[config.mk]
export PLATFORM = asap7
export DESIGN_NAME = bitmatrix_gen_flat
export DESIGN_NICKNAME = d
export VERILOG_FILES = /design/src/rtl/bitmatrix_gen_if.sv /design/src/rtl/bitmatrix_gen.sv /design/src/flat_wrapper.sv
export SDC_FILE = /design/constraint.sdc
export NUM_CORES = 1
export LEC_CHECK = 0
export ABC_AREA = 1
export BUFFER_PORTS_ARGS = -buffer_cell BUFx2_ASAP7_75t_R
export CAP_MARGIN = 20
export CORE_MARGIN = 1.5
export CORE_UTILIZATION = 59
export CORNER = TC
export DETAILED_ROUTE_END_ITERATION = 6
export GPL_ROUTABILITY_DRIVEN = 0
export PLACE_DENSITY = 0.92
export SLEW_MARGIN = 10
export SYNTH_ARGS = -nofsm -noshare
export SYNTH_HDL_FRONTEND = slang
export SYNTH_SLANG_ARGS = --single-unit
[constraint.sdc]
# times in ps, capacitances in fF
create_clock -name clk -period 560 [get_ports clk]
set_input_delay 140 -clock clk [delete_from_list [all_inputs] [get_ports clk]]
set_output_delay 140 -clock clk [all_outputs]
set_load 2 [all_outputs]
[src/rtl/bitmatrix_gen_if.sv]
// Handshake bundle between the coefficient store (master) and the
// bitmatrix generator (slave): one element in, one W x W matrix out.
interface bitmatrix_gen_if #(
  parameter int W    = 3,
  parameter int ID_W = 4
);
  logic            in_valid;
  logic            in_ready;
  logic [W-1:0]    in_elem;
  logic [ID_W-1:0] in_id;
  logic            out_valid;
  logic            out_ready;
  logic [W*W-1:0]  mat_rows;
  logic [ID_W-1:0] out_id;
  logic            busy;

  modport master (
    output in_valid, in_elem, in_id, out_ready,
    input  in_ready, out_valid, mat_rows, out_id, busy
  );

  modport slave (
    input  in_valid, in_elem, in_id, out_ready,
    output in_ready, out_valid, mat_rows, out_id, busy
  );
endinterface

[src/rtl/bitmatrix_gen.sv]
// Builds the GF(2^W) multiply bitmatrix of one element, one column per cycle,
// by repeated multiply-by-x modulo POLY; holds the result until accepted.
module bitmatrix_gen #(
  parameter int         W    = 3,
  parameter logic [W:0] POLY = 4'b1011,
  parameter int         ID_W = 4
) (
  input  logic            clk,
  input  logic            rst_n,
  bitmatrix_gen_if.slave  bus
);

  localparam int CNT_W = (W > 2) ? $clog2(W) : 1;

  typedef enum logic [1:0] {IDLE, GEN, DONE} state_t;

  state_t            state_q;
  logic [W-1:0]      acc_q;
  logic [CNT_W-1:0]  cnt_q;
  logic [W*W-1:0]    mat_q, mat_d;
  logic [ID_W-1:0]   id_q;
  logic              out_valid_q;

  // Multiply by x and reduce; the bit shifted out of the top folds back in via POLY.
  function automatic logic [W-1:0] xtime(input logic [W-1:0] a);
    return {a[W-2:0], 1'b0} ^ (a[W-1] ? POLY[W-1:0] : '0);
  endfunction

  // Column cnt of the matrix is e*x^cnt, i.e. bit i of acc lands in row i.
  always_comb begin
    // NOTE: default assignment first so every path drives mat_d and no latch is inferred.
    mat_d = mat_q;
    for (int i = 0; i < W; i++) begin
      for (int j = 0; j < W; j++) begin
        if (cnt_q == CNT_W'(j)) mat_d[i*W + j] = acc_q[i];
      end
    end
  end

  // NOTE: all state updates use non-blocking assignments so every register samples pre-edge values.
  always_ff @(posedge clk or negedge rst_n) begin
    if (!rst_n) begin
      state_q     <= IDLE;
      acc_q       <= '0;
      cnt_q       <= '0;
      mat_q       <= '0;
      id_q        <= '0;
      out_valid_q <= 1'b0;
    end else begin
      case (state_q)
        IDLE: begin
          if (bus.in_valid) begin
            acc_q   <= bus.in_elem;
            id_q    <= bus.in_id;
            cnt_q   <= '0;
            mat_q   <= '0;
            state_q <= GEN;
          end
        end
        GEN: begin
          mat_q <= mat_d;
          acc_q <= xtime(acc_q);
          cnt_q <= cnt_q + 1'b1;
          if (cnt_q == CNT_W'(W-1)) begin
            state_q     <= DONE;
            out_valid_q <= 1'b1;
          end
        end
        DONE: begin
          // in_valid is deliberately ignored here; the next accept waits for IDLE.
          if (bus.out_ready) begin
            out_valid_q <= 1'b0;
            state_q     <= IDLE;
          end
        end
        default: state_q <= IDLE;
      endcase
    end
  end

  assign bus.in_ready  = (state_q == IDLE);
  assign bus.busy      = (state_q != IDLE);
  assign bus.out_valid = out_valid_q;
  assign bus.mat_rows  = mat_q;
  assign bus.out_id    = id_q;

endmodule
[src/flat_wrapper.sv]
// flat-port wrapper written by rule: the top's interface ports become plain ports
module bitmatrix_gen_flat 
#(
  parameter int         W    = 3,
  parameter logic [W:0] POLY = 4'b1011,
  parameter int         ID_W = 4
)
  (clk, rst_n, bus_in_valid, bus_in_elem, bus_in_id, bus_out_ready, bus_in_ready, bus_out_valid, bus_mat_rows, bus_out_id, bus_busy);
  bitmatrix_gen_if #(.W(W), .ID_W(ID_W)) bus_i ();
  input  logic clk;
  input  logic rst_n;
  input wire logic [$bits(bus_i.in_valid)-1:0] bus_in_valid;
  input wire logic [$bits(bus_i.in_elem)-1:0] bus_in_elem;
  input wire logic [$bits(bus_i.in_id)-1:0] bus_in_id;
  input wire logic [$bits(bus_i.out_ready)-1:0] bus_out_ready;
  output wire logic [$bits(bus_i.in_ready)-1:0] bus_in_ready;
  output wire logic [$bits(bus_i.out_valid)-1:0] bus_out_valid;
  output wire logic [$bits(bus_i.mat_rows)-1:0] bus_mat_rows;
  output wire logic [$bits(bus_i.out_id)-1:0] bus_out_id;
  output wire logic [$bits(bus_i.busy)-1:0] bus_busy;
  assign bus_i.in_valid = bus_in_valid;
  assign bus_i.in_elem = bus_in_elem;
  assign bus_i.in_id = bus_in_id;
  assign bus_i.out_ready = bus_out_ready;
  assign bus_in_ready = bus_i.in_ready;
  assign bus_out_valid = bus_i.out_valid;
  assign bus_mat_rows = bus_i.mat_rows;
  assign bus_out_id = bus_i.out_id;
  assign bus_busy = bus_i.busy;
  bitmatrix_gen #(.W(W), .POLY(POLY), .ID_W(ID_W)) u_core (.clk(clk), .rst_n(rst_n), .bus(bus_i));
endmodule
After elaboration in Yosys (flattened, before gate mapping). Cells that the tools add are included.

Word-level logic and storage cells: 54. Output and inout port bits: 16. Bits of input ports: 11. Flip-flop bits (word level): 21.

Reductions and logical operators: 12. Bitwise operators: 1. Multiplexer cells: 23. Eq/ne operators: 9. Add/sub/neg operators: 1.

Operator list (count): $pmux W9 S2 (1); $reduce_and A3 Y1 (5); $mux W1 (11); $mux W2 (5); $mux W9 (1); $ne A2 B1 Y1 const B (3); $pmux W2 S3 (1); $pmux W3 S2 (1); $reduce_bool A2 Y1 (3); $eq A2 B1 Y1 const B (2); $eq A2 B2 Y1 const B (2); $logic_not A2 Y1 (2); $ne A2 B2 Y1 const B (2); $pmux W2 S2 (1); $reduce_and A2 Y1 (2); $mux W3 (1); $xor A3 B3 Y3 (1); $add A2 B1 Y2 const B (1); $pmux W1 S2 (1).

Logic depth before layout (Yosys ltp). Gate-level depths: netlist of the first run.

Depth after elaboration: 3. Gate-level depth with buffers: 7.

Worst setup path after synthesis of the first run. No wires, ideal clock.

Kind: reg-to-output. From: register u_core.state_q[0]. To: output port bus_busy. Arrival: 143.3 ps. Stages on the path, launching flop included: 3. Buffers on the path: 0. Slack: 276.7 ps. Required time: 420.0 ps. Cell sequence: DFFASRHQNx1 > AND2x2 > INVx1.

Cells in the longest elaborated chain, start to end: 1.

RTL lines: start: declaration (line bitmatrix_gen.sv:17) `state_t state_q;`; start signal: assignment (line bitmatrix_gen.sv:43) `state_q <= IDLE;`; start signal: assignment (line bitmatrix_gen.sv:57) `state_q <= GEN;`; start signal: assignment (line bitmatrix_gen.sv:65) `state_q <= DONE;`; $reduce_bool A2 Y1 (line bitmatrix_gen.sv:82) `assign bus.busy = (state_q != IDLE);`; end: declaration (line flat_wrapper.sv:20) `output wire logic [$bits(bus_i.busy)-1:0] bus_busy;`.

Every way passes these cells.

Worst setup path in the final report of the first run.
From: register u_core.state_q[1]. To: output port bus_busy.

The elaborated chain is that of the path after synthesis.

==> impl_metrics.py, run 1 <==
metrics = {
    "run_status": {
        "status": "finished clean",
    },
    "synth": {
        "synth_xor_area_share_pct": 0.924,
        "avgSynthCellArea_sq_um": 0.146,
        "synth_simple_gate_area_share_pct": 28.6,
        "synthDistinctLibCells": 22,
        "yosys_warnings": 1,
        "syn_area_sq_um": 17.4,
        "ys_seq_area_share_pct": 45.8,
        "synth_comb_area_leader": "simple AND/OR/NAND/NOR gates",
        "synth-compound-area-share_pct": 14.2,
        "synth-seq-cells": 21,
        "synth_cells": 119,
        "synthAdderAreaFrac_pct": 0,
    },
    "cts": {
        "cts_sinks": 21,
        "cts_buffer_depth": 2,
        "path_clk_slew_ps": 37,
        "cts_made_buffers": 3,
        "cts_tree": "done",
        "hold_buffers": 0,
        "cts_setup_buffers": 0,
        "cts_root_buffer": "BUFx2",
        "cts_max_level": 1,
        "clock_latency_ps": 48,
        "cts_resized": 0,
    },
    "pwr": {
        "ir_drop_v": 0.00703,
        "leakagePower_nw": 12.8,
        "p_per_area_mw_per_mm2": 12700,
        "power_mw": 0.266,
    },
    "die": {
        "fp.dieArea_sq_um": 71.0,
        "core_area_sq_um": 27.7,
        "fp.dieW_um": 8.43,
        "rows": 19,
        "initial_core_util_pct": 62.7,
        "die_h_um": 8.43,
        "pin_count": 27,
    },
    "sta": {
        "min_period_over_period_pct": 65.9,
        "hold_violations": 0,
        "drv_slew": 0,
        "rsz0062_at_grt": "false",
        "fin_crit_ps": 369,
        "fmax_mhz": 2710,
        "relSlewSlack_pct": 68.7,
        "setup_viol": 0,
        "clock_skew_ps": 4.99,
        "fin_setup_tns_ps": 0,
        "setup_slack_ps": 191,
        "worst_pin_slew_ps": 100,
    },
    "final_layout": {
        "multiInputGateArea_sq_um": 7.60,
        "fill_cells": 131,
        "fin_nets": 177,
        "antenna_cells": 0,
        "mostFrequentLayoutCell": "BUFx2",
        "register_area_sq_um": 7.96,
        "area_growth_pct": 20.7,
        "drive_gt1_share_pct": 30.9,
        "mostFrequentLayoutCells": "BUFx2 (29), INVx1 (21), DFFASRHQNx1 (21), TIEHIx1 (21), OAI21x1 (13)",
    },
    "setup_path": {
        "critical_path_arrival_ps": 229,
        "required_ps": 420,
        "crit_path_start_kind": "register",
        "worstSetupPathType": "reg2out",
        "crit_chain": "AND2x2, INVx1, BUFx2",
        "slowest_stage": "DFFASRHQNx1",
        "cp-end-kind": "output port",
        "cp_slowest_stage_delay_ps": 104,
        "critical_path.max_fanout": 7,
    },
    "routing": {
        "first_iter_violations": 23,
        "drt-vias-per-instance": 5.42,
        "dr.pass1.iters": 2,
        "wl_m3_um": 151,
        "drc_errors": 0,
        "routedWlPerCell_um": 1.41,
        "ant_nets": 0,
        "vias": 1100,
        "wl_m4_um": 25,
        "wl_um": 286,
        "drt-m2-wl_um": 88,
    },
    "grt": {
        "grtUsageTotal_pct": 5.26,
        "grt_max_degree": 22,
        "grt_pass1_vias": 1125,
        "grt_first_pass_wirelength_um": 483,
        "grt_overflow_total": 0,
    },
    "place": {
        "hpwl_um": 241,
        "numPortBuffers": 26,
        "place_ws_ps": 250,
    },
    "run": {
        "maxCapViolations": 0,
    },
    "worst_hold_path": {
        "hold_path.class": "reg2reg",
    },
}
==> worst max-delay path, delay by kind of cell, from the launching register on <==
family | cells | cell delay [ps]
AND/OR/NAND/NOR | 1 | 45
buffers and inverters | 2 | 30
flip-flops | 1 | 104
==> registers in the layout, indices dropped and copies added (netlist names) <==
name,flops
u_core.acc_q,3
u_core.state_q,2
u_core.bus.mat_rows,9
u_core.cnt_q,2
u_core.bus.out_id,4
u_core.bus.out_valid,1
==> Yosys cell counts <==
cell type	instances	area, sq um
BUFx6f	3	0.437
AOI21x1	3	0.350
OR2x2	2	0.175
NAND2x1	11	0.962
NOR2x1	12	1.05
BUFx12f	1	0.262
OR3x1	1	0.0875
NAND3x1	5	0.802
NAND3x2	1	0.292
AOI22x1	1	0.146
TIEHIx1	1	0.0437
XOR2x2	1	0.160
OAI21x1	13	1.52
AND3x1	1	0.0875
OA21x2	1	0.102
AO21x1	4	0.350
INVx1	21	0.919
AND2x2	9	0.787
INVx3	2	0.146
NAND2x2	4	0.583
DFFASRHQNx1	21	7.96
NOR2x2	1	0.146
==> logic make-up after synthesis <==
kind of cell              Yosys count
DFF                                21
other                               1
and+or+nand+nor                    47
xor gates and xnor gates            1
AOI/OAI and AO/OA                  22
buffers and inverters              27
==> metrics by stage <==
stage	area [sq um]	util (%)	cells	hold slack, ps
floorplan	18.2	-	139	55.1
global placement	20.5	74.2	199	56.4
detailed placement	20.5	74.2	199	56.8
CTS	21.0	75.7	203	54.8
global route	21.0	75.7	203	56.1
finish	21.0	75.7	203	54.3
==> metal layers <==
| metal | GRT usage [%] | vias to the layer above | share of wire (%) |
|---|---|---|---|
| M1 | - | 429 | - |
| M2 | 10.1 | 592 | 31 |
| M3 | 11.2 | 57 | 53 |
| M4 | 2.01 | 22 | 8.7 |
| M5 | 2.28 | 0 | 7.0 |
| M6 | 0 | 0 | 0 |
| M7 | 0 | - | 0 |
==> final timing paths <==
kind	start	endpoint	slack, ps	depth (start not counted)
setup / recovery	u_core.state_q[1]	bus_busy	191	3
max in group asynchronous	rst_n	u_core.bus.mat_rows[2]	437	1
hold / removal	u_core.bus.out_valid	u_core.bus.out_valid	54	1
setup reg to reg	u_core.state_q[1]	u_core.bus.mat_rows[0]	310	4
min in group asynchronous	rst_n	u_core.cnt_q[0]	96	1
hold reg to reg	u_core.bus.out_valid	u_core.bus.out_valid	54	1
==> where the power goes <==
group          leakage (nW)  switching (mW)  internal [mW]  total (mW)
sequential             3.53          0.0175         0.0699      0.0874
combinational          8.77          0.0918         0.0601       0.152
clock                 0.512          0.0136         0.0130      0.0266
==> layout make-up <==
| cell class | count | share of cell area [%] |
|---|---|---|
| Clock buffer | 4 | 2.02 |
| Inverter | 23 | 5.08 |
| Multi-Input combinational cell | 70 | 36.2 |
| Sequential cell | 21 | 38.0 |
| Tap cell | 38 | 5.29 |
| Tie cell | 21 | 4.38 |
| Timing Repair Buffer | 26 | 9.04 |
Power figures use the tool's default switching activity.
==> run 2: changes to the inputs <==
- ABC_AREA: 1 -> 0
- CORE_UTILIZATION: 59 -> 48
- PLACE_DENSITY: 0.92 -> 0.83
- clock period: 560 -> 335 ps (I/O delays scaled with it)
==> run 2 against run 1 <==
Effect of this change:
- via count fell by 3.6%
- final cell count fell by 6.9%
- worst setup slack got worse by 150 ps
- sequential share of layout area up 3.6 points
- cell area down 8.8%
- flip-flop and latch count stayed put
- critical path type unchanged
==> impl_metrics.py, run 2 <==
metrics = {
    "setup_path": {
        "crit_path_start_kind": "register",
        "critical_path.top_delay_family": "flip-flops",
        "cp_num_buf_inv": 2,
        "r2r-end": "u_core.bus.mat_rows[1]",
        "reg2reg_depth": 5,
        "reg2reg_from": "u_core.state_q[0]",
        "critical_path.max_fanout": 9,
        "critical_path_arrival_ps": 210,
        "cp-end-kind": "output port",
        "worstSetupPathType": "reg2out",
        "slowest_stage": "DFFASRHQNx1",
        "crit_chain": "AND2x2, INVx1, BUFx2",
        "required_ps": 251,
        "r2r_slack_ps": 105,
        "cp_slowest_stage_delay_ps": 94,
    },
    "sta": {
        "min_period_over_period_pct": 87.7,
        "relSlewSlack_pct": 71.9,
        "clock_skew_ps": 4.40,
        "fin_setup_tns_ps": 0,
        "hold_violations": 0,
        "holdWs_ps": 40.1,
        "drv_slew": 0,
        "setup_viol": 0,
        "fmax_mhz": 3410,
        "worst_pin_slew_ps": 89.9,
        "fin_crit_ps": 294,
        "rsz0062_at_grt": "false",
    },
    "grt": {
        "grt_max_degree": 22,
        "grtUsageTotal_pct": 4.73,
        "grt_first_pass_wirelength_um": 471,
        "grt_pass1_vias": 995,
        "grt_overflow_total": 0,
    },
    "final_layout": {
        "mostFrequentLayoutCells": "BUFx2 (30), INVx1 (23), DFFASRHQNx1 (21), TIEHIx1 (21), AO21x1 (9)",
        "antenna_cells": 0,
        "drive_gt1_share_pct": 30.2,
        "largest_reg_flops": 9,
        "utilization_pct": 63.7,
        "area_growth_pct": 26.0,
        "final_area_sq_um": 19.1,
        "fin_cells": 189,
        "fin_nets": 161,
        "mostFrequentLayoutCell": "BUFx2",
    },
    "synth": {
        "synth_top_flop_cell": "DFFASRHQNx1",
        "synth_area_leaders": "DFFASRHQNx1 (52%), INVx1 (6.6%), AO21x1 (5.2%), OAI21x1 (4.6%), AND3x1 (4.0%)",
        "synth_commonest_cells": "INVx1 (23), DFFASRHQNx1 (21), AO21x1 (9)",
        "synth-seq-cells": 21,
        "synth-async-reset-ratio_pct": 100,
        "yosys_warnings": 1,
        "synth_cells": 100,
        "avgSynthCellArea_sq_um": 0.152,
        "syn_area_sq_um": 15.2,
        "synth_top_area_share_pct": 52.4,
        "yosysTopAreaCell": "DFFASRHQNx1",
        "synth_most_common_cell": "INVx1",
        "ys_seq_area_share_pct": 52.4,
        "synthDistinctLibCells": 23,
    },
    "cts": {
        "hold_buffers": 0,
        "cts_buffer_depth": 2,
        "cts_tree": "done",
        "cts_resized": 0,
        "cts_sinks": 21,
        "cts_made_buffers": 3,
        "cts_setup_buffers": 0,
        "cts_root_buffer": "BUFx2",
        "cts_max_level": 1,
        "clock_latency_ps": 47,
        "path_clk_slew_ps": 36,
    },
    "routing": {
        "ant_nets": 0,
        "vias": 1060,
        "wl_m3_um": 133,
        "drt-m2-wl_um": 101,
        "top_layer_used": "M5",
        "wl_m4_um": 36,
        "drt-vias-per-instance": 5.61,
        "first_iter_violations": 12,
        "drc_errors": 0,
        "routedWlPerCell_um": 1.49,
        "dr.pass1.iters": 3,
        "wl_um": 282,
    },
    "pwr": {
        "p_clk_share_pct": 8.9,
        "combPwrFrac_pct": 53.8,
        "p_seq_share_pct": 37.3,
        "p_sw_share_pct": 40.6,
        "intPower_mw": 0.229,
        "power.net_switching_mw": 0.156,
        "p_per_area_mw_per_mm2": 20100,
        "ir_drop_v": 0.00916,
        "leakagePower_nw": 11.7,
    },
    "die": {
        "rows": 20,
        "pin_count": 27,
        "initial_core_util_pct": 50.5,
        "fp.dieArea_sq_um": 74.4,
        "fp.dieW_um": 8.62,
        "die_h_um": 8.62,
        "core_area_sq_um": 30.0,
    },
    "place": {
        "post_dp_cell_area_sq_um": 18.8,
        "hpwl_um": 231,
        "numPortBuffers": 26,
        "dpl.cell_count": 185,
    },
    "worst_hold_path": {
        "hold_path.class": "in2async",
    },
    "run_status": {
        "status": "finished clean",
    },
    "run": {
        "maxCapViolations": 0,
    },
}
[run 2: cell count changes after synthesis, moves of 6 or more]
cell	delta
NAND2x1	-10
AND3x1	+6
NOR2x1	-9
OAI21x1	-7
AND2x2	-7
[run 2: worst max path at each step]
stage / start / end / slack (ps) / depth (start not counted)
floorplan: u_core.state_q[0] / bus_busy / 121 / 3
global placement: u_core.state_q[1] / bus_busy / 101 / 3
detailed placement: u_core.state_q[1] / bus_busy / 99 / 3
CTS: u_core.state_q[1] / bus_busy / 41 / 3
global route: u_core.state_q[1] / bus_busy / 31 / 3
finish: u_core.state_q[1] / bus_busy / 41 / 3
[run 2: area by class of cell]
type	count	area [sq um]
tap	40	1.17
multi-input combinational	51	5.57
timing repair buffer	28	2.07
sequential	21	7.96
tie	21	0.919
fill	155	10.9
clock buffer	4	0.292
inverter	24	1.15
[run 2: cell families (layout without fill, tap and decap cells)]
logic type	Yosys count	count (layout)	synth area share, %
compound gates	29	29	21.2
buf+inv	27	56	10.6
xor+xnor	1	1	1.06
flops	21	21	52.4
simple gates	21	21	14.4
other cells	1	21	0.288
[run 2: worst register-to-register path, stage by stage, from the launching register on]
cell	delay, ps
DFFASRHQNx1	84
BUFx3	35
INVx8	11
AND2x4	21
AO32x1	43
OAI21x1	17
[run 2: power groups by stage]
stage	clock network, mW	registers, mW	logic, mW
after detailed placement	0	0.146	0.208
final	0.0342	0.144	0.207
after global routing	0.0367	0.146	0.218
after global placement	0	0.145	0.205
after floorplan	0	0.139	0.176
after CTS	0.0345	0.144	0.209
[run 2: metrics by stage]
step,power (mW),worst slack (ps)
after floorplan,0.315,121
after global placement,0.350,101
after detailed placement,0.355,98.7
after CTS,0.387,40.8
after global routing,0.401,31.0
final,0.385,41.3
[run 2: metal layers]
layer  GRT usage (%)  vias to the layer above
M1                 -                      410
M4              2.36                       11
M7                 0                        -
M3              9.05                       83
M6                 0                        0
M5              1.74                        0
M2              10.1                      556
